==> src/rtl/fp_sqrt_iter_if.sv <==
// Handshake and result bus of the iterative square-root unit.
// The calculator sequencer is the master; the root unit is the slave.
interface fp_sqrt_iter_if #(
    parameter int EXP_W  = 8,
    parameter int FRAC_W = 23
);
    logic                  start;
    logic [EXP_W+FRAC_W:0] A;
    logic                  busy;
    logic                  enable;
    logic [EXP_W+FRAC_W:0] result;
    logic                  invalid;
    logic                  underflow;

    modport master (output start, A, input busy, enable, result, invalid, underflow);
    modport slave  (input start, A, output busy, enable, result, invalid, underflow);
endinterface

==> src/rtl/fp_sqrt_iter.sv <==
// Exactly rounded IEEE-754 square root, restoring radix-2 recurrence, one root bit per clock.
// Special operands bypass the recurrence and reach DONE through ROUND so they take two cycles.
module fp_sqrt_iter #(
    parameter int EXP_W  = 8,
    parameter int FRAC_W = 23
) (
    input  logic          CLK,
    input  logic          RST,
    fp_sqrt_iter_if.slave io
);
    localparam int W  = EXP_W + FRAC_W + 1;
    localparam int N  = FRAC_W + 2;
    localparam int CW = $clog2(N + 1);
    localparam logic [EXP_W-1:0] BIAS = {1'b0, {(EXP_W-1){1'b1}}};
    localparam logic [W-1:0]     QNAN = {1'b0, {EXP_W{1'b1}}, 1'b1, {(FRAC_W-1){1'b0}}};

    typedef enum logic [1:0] {IDLE, CALC, ROUND, DONE} state_t;

    state_t           state_q, state_d;
    logic [CW-1:0]    cnt_q, cnt_d;
    logic             spec_q, spec_d;
    logic [2*N-1:0]   rad_q, rad_d;
    logic [N+1:0]     rem_q, rem_d;
    logic [N-1:0]     root_q, root_d;
    logic [EXP_W-1:0] er_q, er_d;
    logic [W-1:0]     result_q, result_d;
    logic             invalid_q, invalid_d;
    logic             underflow_q, underflow_d;
    logic             busy_c, enable_c;

    logic             op_sgn;
    logic [EXP_W-1:0] op_exp;
    logic [FRAC_W-1:0] op_frac;
    logic             exp_ones, exp_zero, frac_zero, special;
    logic [W-1:0]     spec_res;
    logic             spec_inv, spec_unf;
    logic [EXP_W:0]   exp_sum;
    logic [N-1:0]     rad_top;

    assign {op_sgn, op_exp, op_frac} = io.A;
    assign exp_ones  = &op_exp;
    assign exp_zero  = ~|op_exp;
    assign frac_zero = ~|op_frac;
    assign special   = exp_ones | exp_zero | op_sgn;

    // floor((exp+BIAS)/2) == floor((exp-BIAS)/2)+BIAS, and its LSB gives the parity of the unbiased exponent.
    assign exp_sum = {1'b0, op_exp} + {1'b0, BIAS};
    assign rad_top = exp_sum[0] ? {1'b1, op_frac, 1'b0} : {2'b01, op_frac};

    always_comb begin
        spec_res = QNAN;
        spec_inv = 1'b0;
        spec_unf = 1'b0;
        if (exp_ones && !frac_zero) begin
            spec_res = {op_sgn, {EXP_W{1'b1}}, 1'b1, op_frac[FRAC_W-2:0]};
        end else if (exp_zero) begin
            spec_res = {op_sgn, {(W-1){1'b0}}};
            spec_unf = !frac_zero;
        end else if (op_sgn) begin
            spec_inv = 1'b1;
        end else begin
            spec_res = {1'b0, {EXP_W{1'b1}}, {FRAC_W{1'b0}}};
        end
    end

    logic [N+1:0]     rem_sh, trial;
    logic             take;
    logic [N-1:0]     mant;
    logic [EXP_W-1:0] er_rnd;

    assign rem_sh = {rem_q[N-1:0], rad_q[2*N-1 -: 2]};
    assign trial  = {root_q, 2'b01};
    assign take   = (|rem_q[N+1:N]) || (rem_sh >= trial);

    // mant[N-1:FRAC_W] is 01 normally and 10 after a carry-out, so minus one is the exponent bump.
    assign mant   = {1'b0, root_q[N-1:1]} + {{(N-1){1'b0}}, root_q[0]};
    assign er_rnd = er_q + EXP_W'(mant[N-1:FRAC_W]) - EXP_W'(1);

    always_ff @(posedge CLK or negedge RST) begin
        if (!RST) state_q <= IDLE;
        else      state_q <= state_d;
    end

    always_comb begin
        state_d = state_q;
        case (state_q)
            IDLE:    if (io.start) state_d = special ? ROUND : CALC;
            CALC:    if (cnt_q == CW'(1)) state_d = ROUND;
            ROUND:   state_d = DONE;
            default: state_d = IDLE;
        endcase
    end

    always_comb begin
        busy_c   = (state_q != IDLE);
        enable_c = (state_q == DONE);
    end

    always_comb begin
        cnt_d       = cnt_q;
        spec_d      = spec_q;
        rad_d       = rad_q;
        rem_d       = rem_q;
        root_d      = root_q;
        er_d        = er_q;
        result_d    = result_q;
        invalid_d   = invalid_q;
        underflow_d = underflow_q;
        case (state_q)
            IDLE: if (io.start) begin
                spec_d      = special;
                cnt_d       = CW'(N);
                rad_d       = {rad_top, {N{1'b0}}};
                rem_d       = '0;
                root_d      = '0;
                er_d        = exp_sum[EXP_W:1];
                result_d    = special ? spec_res : result_q;
                invalid_d   = special & spec_inv;
                underflow_d = special & spec_unf;
            end
            CALC: begin
                cnt_d  = cnt_q - CW'(1);
                rad_d  = rad_q << 2;
                rem_d  = take ? (rem_sh - trial) : rem_sh;
                root_d = {root_q[N-2:0], take};
            end
            // Guard-bit round-up equals round-to-nearest-even: a square root never lands on a tie.
            ROUND: if (!spec_q) result_d = {1'b0, er_rnd, mant[FRAC_W-1:0]};
            default: ;
        endcase
    end

    always_ff @(posedge CLK or negedge RST) begin
        if (!RST) begin
            cnt_q       <= '0;
            spec_q      <= 1'b0;
            result_q    <= '0;
            invalid_q   <= 1'b0;
            underflow_q <= 1'b0;
        end else begin
            cnt_q       <= cnt_d;
            spec_q      <= spec_d;
            result_q    <= result_d;
            invalid_q   <= invalid_d;
            underflow_q <= underflow_d;
        end
    end

    always_ff @(posedge CLK) begin
        rad_q  <= rad_d;
        rem_q  <= rem_d;
        root_q <= root_d;
        er_q   <= er_d;
    end

    assign io.busy      = busy_c;
    assign io.enable    = enable_c;
    assign io.result    = result_q;
    assign io.invalid   = invalid_q;
    assign io.underflow = underflow_q;
endmodule

==> src/flat_wrapper.sv <==
// flat-port wrapper written by rule: the top's interface ports become plain ports
module fp_sqrt_iter_flat 
#(
    parameter int EXP_W  = 8,
    parameter int FRAC_W = 23
)
  (CLK, RST, io_start, io_A, io_busy, io_enable, io_result, io_invalid, io_underflow);
  fp_sqrt_iter_if #(.EXP_W(EXP_W), .FRAC_W(FRAC_W)) io_i ();
  input  logic CLK;
  input  logic RST;
  input wire logic [$bits(io_i.start)-1:0] io_start;
  input wire logic [$bits(io_i.A)-1:0] io_A;
  output wire logic [$bits(io_i.busy)-1:0] io_busy;
  output wire logic [$bits(io_i.enable)-1:0] io_enable;
  output wire logic [$bits(io_i.result)-1:0] io_result;
  output wire logic [$bits(io_i.invalid)-1:0] io_invalid;
  output wire logic [$bits(io_i.underflow)-1:0] io_underflow;
  assign io_i.start = io_start;
  assign io_i.A = io_A;
  assign io_busy = io_i.busy;
  assign io_enable = io_i.enable;
  assign io_result = io_i.result;
  assign io_invalid = io_i.invalid;
  assign io_underflow = io_i.underflow;
  fp_sqrt_iter #(.EXP_W(EXP_W), .FRAC_W(FRAC_W)) u_core (.CLK(CLK), .RST(RST), .io(io_i));
endmodule
==> config.mk <==
export PLATFORM = asap7
export DESIGN_NAME = fp_sqrt_iter_flat
export DESIGN_NICKNAME = d
export VERILOG_FILES = /design/src/rtl/fp_sqrt_iter_if.sv /design/src/rtl/fp_sqrt_iter.sv /design/src/flat_wrapper.sv
export SDC_FILE = /design/constraint.sdc
export NUM_CORES = 1
export LEC_CHECK = 0
export BUFFER_PORTS_ARGS = -buffer_cell BUFx2_ASAP7_75t_R
export CORE_ASPECT_RATIO = 0.8
export CORE_MARGIN = 1
export CORE_UTILIZATION = 25
export CORNER = BC
export CTS_BUF_LIST = BUFx16f_ASAP7_75t_R
export DETAILED_ROUTE_END_ITERATION = 8
export PLACE_DENSITY = 0.46
export SYNTH_ARGS = -nofsm -noshare
export SYNTH_HDL_FRONTEND = slang
export SYNTH_SLANG_ARGS = --single-unit
==> constraint.sdc <==
# times in ps, capacitances in fF
create_clock -name CLK -period 350 [get_ports CLK]
set_clock_uncertainty 10 [all_clocks]
set_input_delay 70 -clock CLK [delete_from_list [all_inputs] [get_ports CLK]]
set_output_delay 70 -clock CLK [all_outputs]
set_load 5 [all_outputs]
== Word-level counts from Yosys, hierarchy flattened ==
Index checks and enable logic that the tools add are counted.

* Register bits after elaboration: 152
* Latch bits: 0
* RAM bits: 0
* Bits in read-only memories: 0
* Input bits: 35
* Output and inout port bits: 36
* Memories: 0

* $add $sub $neg: 6
* Multipliers: 0
* Divide/modulo/power cells: 0
* $lt $le $gt $ge: 1
* Equal/unequal tests: 8
* Shift-type cells: 0
* Muxes and demuxes: 26
* Bitwise gates (word level): 4
* Reductions and logical operators: 15

{| class="wikitable"
|+ Operators by type and width
! kind !! number
|-
| $mux W32 || 5
|-
| $pmux W50 S2 || 1
|-
| $pmux W32 S2 || 1
|-
| $mux W27 || 2
|-
| $pmux W27 S2 || 1
|-
| $mux W25 || 2
|-
| $mux W50 || 1
|-
| $pmux W25 S2 || 1
|-
| $ge A27 B27 Y1 || 1
|-
| $sub A27 B27 Y27 || 1
|-
| $add A24 B1 Y25 || 1
|-
| $mux W23 || 1
|-
| $reduce_or A23 Y1 || 1
|-
| $pmux W5 S2 || 1
|-
| $add A8 B7 Y9 const B || 1
|-
| $add A8 B2 Y8 || 1
|-
| $reduce_and A8 Y1 || 1
|-
| $reduce_or A8 Y1 || 1
|-
| $sub A8 B1 Y8 const B || 1
|-
| $mux W2 || 3
|-
| $pmux W2 S3 || 1
|-
| $reduce_and A2 Y1 || 3
|-
| $reduce_bool A2 Y1 || 3
|-
| $eq A5 B1 Y1 const B || 1
|-
| 15 further kinds || 24
|}

== Depth between registers and ports, before layout ==
Gate-level depths: netlist (run 1).

* Depth in word-level cells: 7
* Mapped depth: 15

== Worst setup path before layout (run 1) ==
OpenSTA, ideal clock, no wires.

* Kind: register to register
* Start point: register u_core.root_q[4]
* End point: register u_core.result_q[30] (netlist: u_core.io.result[30])
* Setup time: 14.8 ps
* Arrival time: 368.0 ps
* Data required time: 325.2 ps
* Path slack: -42.7 ps
* Cell stages (with the launch flop): 16
* Path buffers: 2
* Period minus slack after synthesis: 392.7 ps
* Cell sequence: DFFHQNx1 BUFx6f OR5x1 BUFx3 OR3x2 OR4x1 OR3x2 XOR2x2 AOI21x1 FAx1 OR4x1 OR3x1 OA21x2 XNOR2x2 OA211x2 AO21x1

* Cells in the longest elaborated chain, start to end: 5

{| class="wikitable"
|+ Ends and longest elaborated chain
! item !! RTL line !! source
|-
| start, declared || fp_sqrt_iter.sv:24 || <nowiki>logic [N-1:0] root_q, root_d;</nowiki>
|-
| start signal, assigned || fp_sqrt_iter.sv:152 || <nowiki>root_q <= root_d;</nowiki>
|-
| $add A24 B1 Y25 || fp_sqrt_iter.sv:76 || <nowiki>assign mant = {1'b0, root_q[N-1:1]} + {{(N-1){1'b0}}, root_q[0]};</nowiki>
|-
| $add A8 B2 Y8 || fp_sqrt_iter.sv:77 || <nowiki>assign er_rnd = er_q + EXP_W'(mant[N-1:FRAC_W]) - EXP_W'(1);</nowiki>
|-
| $sub A8 B1 Y8 || fp_sqrt_iter.sv:77 ||
|-
| $mux W32 || fp_sqrt_iter.sv:128 || <nowiki>ROUND: if (!spec_q) result_d = {1'b0, er_rnd, mant[FRAC_W-1:0]};</nowiki>
|-
| $pmux W32 S2 || fp_sqrt_iter.sv:109 || <nowiki>case (state_q)</nowiki>
|-
| end signal, assigned || fp_sqrt_iter.sv:143 || <nowiki>result_q <= result_d;</nowiki>
|-
| end, declared || fp_sqrt_iter.sv:26 || <nowiki>logic [W-1:0] result_q, result_d;</nowiki>
|}

No other way between the ends. The select of a mux whose other input is x is not followed.
A chain may end at the register's enable or synchronous reset.

== Worst setup path after layout (run 1) ==
* Start point: register u_core.root_q[2]
* End point: register u_core.result_q[30] (netlist: u_core.io.result[30])

Same word-level chain as after synthesis.

==> results_dict.tcl, run 1 <==
set metrics [dict create \
    clock_sinks 127 \
    ir_drop_mv 9.03 \
    cts_hold_repair.buffers 0 \
    worstReg2RegStart "u_core.root_q[2]$_SDFFCE_PN0P_" \
    final.min_clock_period_ps 361 \
    grt_overflow 0 \
    drt-m2-wl_um 1480 \
    vias_per_cell 7.73 \
    rsz0062_at_grt "true" \
    port_buffers 70 \
    nets 1111 \
    p_switching_uw 1940 \
    cts_made_buffers 17 \
    clk_pin_slew_worst_paths_ps 11 \
    crit_fanout 3 \
    drc 0 \
    wl_m3_um 1340 \
    ys_seq_area_share_pct 32.9 \
    fin_area_sq_um 141 \
    hold_depth 1 \
    place_area_sq_um 134 \
    reg2regPathDepth 13 \
    syn_area_sq_um 124 \
    grt_pass1_vias 8525 \
    routed_wl_um 3140 \
    arrival_ps 388 \
    comb_power_share_pct 58.6 \
    vias 9534 \
    dpl.hpwl_um 2390 \
    synth_ff_type "DFFHQNx1" \
    htreeDepth 4 \
    track_usage_pct 6.39 \
    critPathLaunchType "flop" \
    fmax_mhz 2770 \
    p_int_uw 2820 \
    p_leak_uw 0.0861 \
    worst-setup-path-type "flop to flop" \
    worst_setup_path_end_kind "flop" \
    m4WireLength_um 253 \
    grt_pass1_wl_um 4730 \
    power.density_nw_per_um2 33600 \
    utilization_pct 28.9 \
    slew_violations 0 \
    whs_ps 29.4 \
    syn2layout_area_growth_pct 14.3 \
    clkLatencyLatePin_ps 53 \
    post-place-ws_ps -18.5 \
    wl_per_cell_um 2.55 \
    die_h_um 21.9 \
    final_hold_viol_count 0 \
    grt_max_degree 43 \
    antenna_cells 0 \
    initial_core_util_pct 25.3 \
    setup_viol 2 \
    die-area_sq_um 589 \
    violations "negative setup slack" \
    critPathRequiredTime_ps 377 \
    min_from "u_core.spec_q$_DFFE_PN0P_" \
    globalplace.congestion 0.560 \
    fin_ws_ps -10.9 \
    die_w_um 26.9 \
    yosysUniqueCellTypes 38 \
    syn_avg_cell_area_sq_um 0.127 \
    tns_ps -15.2 \
    boundaryPins 71 \
    hp-class "flop to flop" \
    pwr-share-seq_pct 24.4 \
    final_antenna_net_count 0 \
    tightest_slew_ps 155 \
    cts_root_buf "BUFx16f" \
    core_sq_um 490 \
    async_flop_share_pct 33.1 \
    postSynthCellCount 971 \
    clkPwrFrac_pct 17.0 \
    drt_iter0_drc 206 \
    fin_crit_sh_pct 103 \
    drive_gt1_share_pct 34.2 \
    slew_headroom_pct 51.6 \
    outcome "finished with violations" \
    firstDrtPassIters 4 \
    swShare_pct 40.7 \
    rows 73 \
    drv_cap 0 \
    synth_seq_cells 127 \
    clock_path_buffers 2 \
    crit_start "u_core.root_q[2]$_SDFFCE_PN0P_" \
    ys.warnings.count 1 \
    cts_tree "built" \
]
-- path summary, 6_finish.rpt --
| check | slack [ps] | end |
|---|---|---|
| max reg2reg | -11 | u_core.io.result[30]$_DFFE_PN0P_ |
| min | 29 | u_core.spec_q$_DFFE_PN0P_ |
| min in group asynchronous | 29 | u_core.io.result[28]$_DFFE_PN0P_ |
| max in group asynchronous | 260 | u_core.io.result[14]$_DFFE_PN0P_ |
| max | -11 | u_core.io.result[30]$_DFFE_PN0P_ |
| min reg2reg | 29 | u_core.spec_q$_DFFE_PN0P_ |
-- area by class of cell --
class | instances | area, sq um
fill | 2231 | 348
multi-input combinational | 650 | 72.4
sequential | 127 | 40.7
timing repair buffer | 117 | 9.45
clock buffer | 18 | 5.77
inverter | 119 | 5.21
tap | 146 | 4.26
clock inverter | 14 | 1.90
tie | 42 | 1.84
-- what timing repair did --
item,in CTS,in global routing
setup endpoints to repair,3,3
setup buffers,1,0
pin swaps,2,2
gates resized for setup,1,1
-- cells in the final DEF, fill, tap and decap left out, types with 5 or more instances in the layout --
master / n
AO221x1: 37
NAND2x1: 50
XOR2x2: 11
DFFASRHQNx1: 42
AND3x1: 27
TIEHIx1: 42
OR2x2: 21
AND4x1: 13
OAI21x1: 25
AOI21x1: 37
OR3x1: 49
DFFHQNx1: 85
BUFx2: 70
XNOR2x2: 50
NOR2x1: 8
OA21x2: 39
AO22x1: 7
BUFx3: 43
OAI22x1: 15
AO32x1: 56
INVx1: 119
OA211x2: 18
MAJx2: 11
AND2x2: 60
AO21x1: 69
AND5x1: 5
BUFx16f: 18
OR4x1: 14
-- power groups by stage --
stage	Combinational (uW)	Clock [uW]	Sequential, uW
2_1_floorplan	2460	0	1130
4_1_cts	2790	812	1160
3_3_place_gp	2780	0	1180
5_1_grt	2910	833	1170
3_5_place_dp	2780	0	1170
6_report	2790	806	1160
-- routing by layer --
metal / share of wire [%] / vias to the layer above / track usage [%]
M7: 0 / - / 0
M6: 0 / 0 / 0
M5: 2.0 / 0 / 1.35
M4: 8.1 / 78 / 2.08
M3: 43 / 489 / 11.1
M2: 47 / 5355 / 16.9
M1: - / 3612 / -
-- cells in the mapped netlist (all sizes together), types with 4 or more instances --
master     number  area (sq um)
AO22            7         0.919
OA21           39          3.98
OA211          18          2.10
BUF            74          5.57
OR3            51          4.49
AO221          37          5.39
OR4            15          1.53
AO21           69          6.04
DFFHQN         85          24.8
DFFASRHQN      42          15.9
AND5            5         0.583
AOI21          37          4.32
NAND2          52          4.55
NOR2            8         0.700
MAJ            11          1.44
OR2            21          1.84
AND3           27          2.36
AND2           60          5.25
AND4           13          1.33
XNOR2          53          8.54
INV           119          5.21
OAI22          15          2.19
OAI21          25          2.92
AO32           56          6.53
XOR2           11          1.76
OR5             4         0.467
-- worst max-delay path: stages (launching register included) --
cell	delay, ps
DFFHQNx1	38
OR5x1	37
OR3x2	26
OR4x2	36
OR3x2	28
XOR2x2	22
AOI21x1	14
FAx1	20
OR4x1	32
OR3x1	22
OA21x2	13
XNOR2x2	20
OA211x2	18
AO21x1	11
-- sequential cells by signal, indices dropped and copies added, names as in the netlist --
register,count
u_core.er_q,8
u_core.state_q,2
u_core.io.underflow,1
u_core.cnt_q,5
u_core.rad_q,25
u_core.spec_q,1
u_core.rem_q,27
u_core.io.invalid,1
u_core.io.result,32
u_core.root_q,25
-- cells by family after synthesis --
group                    after synthesis  share of synthesized area [%]
flip-flops                           127                           32.9
buffers and inverters                193                           8.71
AO/OA/AOI/OAI                        314                           29.5
adder cells (fa/ha/maj)               13                           1.50
AND/OR/NAND/NOR                      259                           19.0
other                                  1                         0.0353
XOR/XNOR                              64                           8.33
-- per-stage QoR --
stage / instances / total power, uW
final: 1233 / 4750
after global routing: 1233 / 4920
after CTS: 1233 / 4760
after detailed placement: 1200 / 3960
after global placement: 1200 / 3960
after floorplan: 1012 / 3590
(Power assumes the default switching activity.)
==> run 2, diff against run 1 <==
CTS_BUF_LIST = default   (was BUFx16f_ASAP7_75t_R)
clock period = 300 ps   (was 350 ps; I/O delays follow)
==> results_dict.tcl, run 2 (synthesized netlist as in run 1, its figures left out) <==
set metrics [dict create \
    globalplace.congestion 0.567 \
    final.min_clock_period_ps 359 \
    htreeDepth 4 \
    final_common_cell "INVx1" \
    boundaryPins 71 \
    firstDrtPassIters 4 \
    rows 73 \
    violations "negative setup slack" \
    drive_gt1_share_pct 36.8 \
    slowest_delay_ps 38 \
    post-place-ws_ps -61.7 \
    m4WireLength_um 208 \
    wl_m3_um 1390 \
    drv_cap 0 \
    routed_wl_um 3210 \
    antenna_cells 0 \
    crit_family "simple AND/OR/NAND/NOR gates" \
    finalNonFillerCells 1274 \
    track_usage_pct 6.50 \
    grt_pass1_wl_um 4800 \
    core_sq_um 490 \
    port_buffers 70 \
    worstReg2RegStart "u_core.root_q[4]$_SDFFCE_PN0P_" \
    setup_viol 4 \
    clk_pin_slew_worst_paths_ps 14 \
    largest_reg_flops 32 \
    ir_drop_mv 7.99 \
    power.density_nw_per_um2 39300 \
    cp_num_buf_inv 0 \
    crit_chain "OR5x1 > OR3x2 > OR4x1 > OR3x2 > XOR2x2 > AOI21x1 > FAx1 > OR4x1 > OR3x1 > OA21x2 > XNOR2x2 > OA211x2 > AO21x1" \
    clock_sinks 127 \
    drt-m2-wl_um 1550 \
    fin_ws_ps -58.5 \
    hp-class "input port to asynchronous set/reset pin" \
    critPathRequiredTime_ps 339 \
    critPathLaunchType "flop" \
    rrSetupSlack_ps -59 \
    crit_path_top_delay_cell "DFFHQNx1" \
    nets 1152 \
    final_hold_viol_count 0 \
    cts_hold_repair.buffers 0 \
    grt_overflow 0 \
    clkLatencyLatePin_ps 64 \
    drt_iter0_drc 246 \
    r2r_end "u_core.io.result[30]$_DFFE_PN0P_" \
    grt_pass1_vias 8553 \
    syn2layout_area_growth_pct 17.1 \
    tightest_slew_ps 162 \
    reg2regPathDepth 13 \
    arrival_ps 398 \
    drc 0 \
    clock_path_buffers 2 \
    slew_violations 0 \
    rsz0062_at_grt "true" \
    dpl.hpwl_um 2470 \
    crit_fanout 3 \
    slew_headroom_pct 49.3 \
    vias 9726 \
    fmax_mhz 2790 \
    die-area_sq_um 589 \
    cts_made_buffers 17 \
    final_cell_mix "119 x INVx1, 85 x DFFHQNx1, 77 x BUFx3, 71 x BUFx2, 68 x AO21x1" \
    cts_tree "built" \
    final_antenna_net_count 0 \
    worst_setup_path_end_kind "flop" \
    die_h_um 21.9 \
    p_leak_uw 0.0906 \
    worst-setup-path-type "flop to flop" \
    whs_ps 5.96 \
    grt_max_degree 43 \
    fin_crit_sh_pct 120 \
    die_w_um 26.9 \
    outcome "finished with violations" \
    tns_ps -157 \
    cts_root_buf "BUFx8" \
    initial_core_util_pct 25.3 \
    vias_per_cell 7.63 \
    wl_per_cell_um 2.52 \
    dp_cells 1235 \
]
run 2: changes by cell type in the layout (fill, tap and decap cells not counted), sizes merged:
cell     change
BUF         +43
CKINVDC      -2
run 2: layout make-up:
class	count	area, sq um
fill	2256	345
inverter	119	5.21
clock buffer	20	5.89
sequential	127	40.7
tap	146	4.26
clock inverter	12	1.36
timing repair buffer	158	13.3
tie	42	1.84
multi-input combinational	650	72.4
run 2: worst max-delay path by stage:
| stage | from | end | slack, ps | depth (start not counted) |
|---|---|---|---|---|
| 2_1_floorplan | u_core.root_q[4]$_SDFFCE_PN0P_ | u_core.io.result[30]$_DFFE_PN0P_ | -92 | 15 |
| 5_1_grt | u_core.root_q[4]$_SDFFCE_PN0P_ | u_core.io.result[30]$_DFFE_PN0P_ | -68 | 13 |
| 4_1_cts | u_core.root_q[4]$_SDFFCE_PN0P_ | u_core.io.result[30]$_DFFE_PN0P_ | -61 | 13 |
| 6_report | u_core.root_q[4]$_SDFFCE_PN0P_ | u_core.io.result[30]$_DFFE_PN0P_ | -59 | 13 |
| 3_3_place_gp | u_core.root_q[4]$_SDFFCE_PN0P_ | u_core.io.result[30]$_DFFE_PN0P_ | -59 | 13 |
| 3_5_place_dp | u_core.root_q[4]$_SDFFCE_PN0P_ | u_core.io.result[30]$_DFFE_PN0P_ | -62 | 13 |
run 2: stage by stage:
step           util, %  power, uW  instance area [sq um]
2_1_floorplan        -       4190                    126
3_3_place_gp      28.0       4720                    137
3_5_place_dp      28.0       4720                    137
4_1_cts           29.5       5670                    144
5_1_grt           29.6       5900                    145
6_report          29.6       5700                    145
run 2: report_power, final:
| group | leakage [uW] | switching [uW] | internal [uW] |
|---|---|---|---|
| sequential | 0.0182 | 216 | 1130 |
| combinational | 0.0655 | 1720 | 1700 |
| clock | 0.00681 | 355 | 589 |
| total | 0.0906 | 2290 | 3410 |
run 2: worst register-to-register path: stages, from the launching register on:
cell and delay (ps):
DFFHQNx1 38, OR5x1 38, OR3x2 27, OR4x1 35, OR3x2 30, XOR2x2 22
AOI21x1 14, FAx1 21, OR4x1 32, OR3x1 21, OA21x2 13, XNOR2x2 20
OA211x2 18, AO21x1 11
run 2: metal layers:
| layer | up-vias | GRT usage, % | share of wire, % |
|---|---|---|---|
| M7 | - | 0 | 0 |
| M6 | 0 | 0 | 0 |
| M5 | 0 | 1.55 | 2.0 |
| M4 | 75 | 1.75 | 6.5 |
| M3 | 442 | 11.1 | 43 |
| M2 | 5515 | 17.5 | 48 |
| M1 | 3694 | - | - |
run 2: what timing repair did:
action / CTS / global route
setup buffers: 0 / 6
hold endpoints to repair: 0 / 0
pin swaps: 4 / 7
resized for setup: 1 / 5
gates cloned: 0 / 1
endpoints found under the setup margin: 4 / 8
==> run 3, diff against run 2 <==
==> constraint.sdc (replaced) <==
# times in ps, capacitances in fF
create_clock -name CLK -period 300 [get_ports CLK]
set_clock_uncertainty 10 [all_clocks]
set_input_delay 15 -clock CLK [delete_from_list [all_inputs] [get_ports CLK]]
set_output_delay 15 -clock CLK [all_outputs]
set_load 5 [all_outputs]
==> results_dict.tcl, run 3 (synthesized netlist as in run 1, its figures left out) <==
set metrics [dict create \
    utilization_pct 30.8 \
    routed_wl_um 3290 \
    core_sq_um 490 \
    totalPowerFinal_uw 5770 \
    syn2layout_area_growth_pct 21.8 \
    arrival_ps 397 \
    vias 9998 \
    grt_max_degree 43 \
    worst-setup-path-type "flop to flop" \
    p_leak_uw 0.0938 \
    finalNonFillerCells 1356 \
    cts_made_buffers 17 \
    dp_cells 1225 \
    nets 1234 \
    violations "negative setup slack" \
    firstDrtPassIters 4 \
    grt_pass1_wl_um 4960 \
    drc 0 \
    dpl.hpwl_um 2400 \
    vias_per_cell 7.37 \
    cts_tree "built" \
    final.min_clock_period_ps 363 \
    tns_ps -178 \
    critPathRequiredTime_ps 335 \
    hold_depth 5 \
    final_hold_viol_count 0 \
    fmax_mhz 2760 \
    antenna_cells 0 \
    final_common_cell "BUFx2" \
    drt_iter0_drc 260 \
    setup_viol 4 \
    cts_root_buf "BUFx8" \
    clock_sinks 127 \
    slew_violations 0 \
    die_h_um 21.9 \
    port_buffers 70 \
    grt_pass1_vias 8971 \
    ir_drop_mv 9.64 \
    worst_setup_path_end_kind "flop" \
    clkLatencyLatePin_ps 62 \
    globalplace.congestion 0.552 \
    largest_reg_flops 32 \
    drive_gt1_share_pct 41.2 \
    die-area_sq_um 589 \
    drv_cap 0 \
    fin_ws_ps -62.7 \
    rsz0062_at_grt "true" \
    tightest_slew_ps 167 \
    htreeDepth 4 \
    crit_fanout 3 \
    fin_crit_sh_pct 121 \
    reg2regPathDepth 13 \
    rows 73 \
    slew_headroom_pct 47.7 \
    clock_path_buffers 2 \
    critPathLaunchType "flop" \
    post-place-ws_ps -68.3 \
    n_fill_cell 2242 \
    die_w_um 26.9 \
    power.density_nw_per_um2 38300 \
    hp-class "input port to flop" \
    outcome "finished with violations" \
    clk_pin_slew_worst_paths_ps 10 \
    final_cell_mix "166 x BUFx2, 119 x INVx1, 85 x DFFHQNx1, 67 x AO21x1, 67 x BUFx3" \
    track_usage_pct 6.68 \
    initial_core_util_pct 25.3 \
    grt_overflow 0 \
    boundaryPins 71 \
    final_antenna_net_count 0 \
    wl_per_cell_um 2.43 \
]
[run 3: changes by cell type in the layout (fill, tap and decap cells not counted), sizes merged]
cell | previous run | this run
BUF | 178 | 265
CKINVDC | 1 | 0
INV | 130 | 126
[run 3: per-stage QoR]
stage,hold WS (ps),instance area [sq um]
after floorplan,-11.9,126
after global placement,29.2,136
after detailed placement,29.7,136
after CTS,0.132,150
after global routing,1.68,151
final,3.07,151
[run 3: layer usage]
metal	share of wire [%]	GRT usage [%]	wire, um
M6	0	0	0
M4	7.3	1.98	242
M2	48	17.6	1570
M5	2.1	1.59	69
M7	0	0	0
M3	43	11.7	1410
[run 3: repair_timing]
| item | 4_1_cts | 5_1_grt |
|---|---|---|
| hold buffers | 92 | 0 |
| cloned | 0 | 2 |
| endpoints found under the hold margin | 102 | 0 |
| setup endpoints to repair | 4 | 8 |
| setup buffers | 1 | 4 |
| gates resized for setup | 2 | 11 |
| pin swaps | 11 | 10 |
[run 3: final cells by class]
class	count	area (sq um)	area share, %
well taps	146	4.26	2.82
tie cells	42	1.84	1.22
repair buffers	240	19.2	12.8
clock buffers	25	6.46	4.28
multi-input cells	650	72.5	48.1
clock inverters	7	0.583	0.387
inverters	119	5.21	3.45
flip-flops and latches	127	40.7	27.0
[run 3: worst max-delay path, stage by stage, from the launching register on]
cell      delay (ps)
DFFHQNx1          37
OR5x1             37
OR3x2             28
OR4x2             38
OR3x2             28
XOR2x2            22
AOI21x1           14
FAx1              20
OR4x1             30
OR3x1             21
OA21x2            13
XNOR2x2           20
OA211x2           18
AO21x1            11
[run 3: worst paths after layout]
| kind | slack, ps | startpoint | end |
|---|---|---|---|
| max | -63 | u_core.root_q[0]$_SDFFCE_PN0P_ | u_core.io.result[30]$_DFFE_PN0P_ |
| min | 3 | io_A[13] | u_core.io.result[13]$_DFFE_PN0P_ |
| max reg2reg | -63 | u_core.root_q[0]$_SDFFCE_PN0P_ | u_core.io.result[30]$_DFFE_PN0P_ |
| min reg2reg | 29 | u_core.io.result[4]$_DFFE_PN0P_ | u_core.io.result[4]$_DFFE_PN0P_ |
| max in group asynchronous | 222 | RST | u_core.io.result[14]$_DFFE_PN0P_ |
| min in group asynchronous | 10 | RST | u_core.io.result[25]$_DFFE_PN0P_ |
[run 3: where the power goes]
| group | internal (uW) | switching [uW] |
|---|---|---|
| Sequential | 1130 | 205 |
| Combinational | 1750 | 1750 |
| Clock | 617 | 326 |
| Total | 3490 | 2280 |
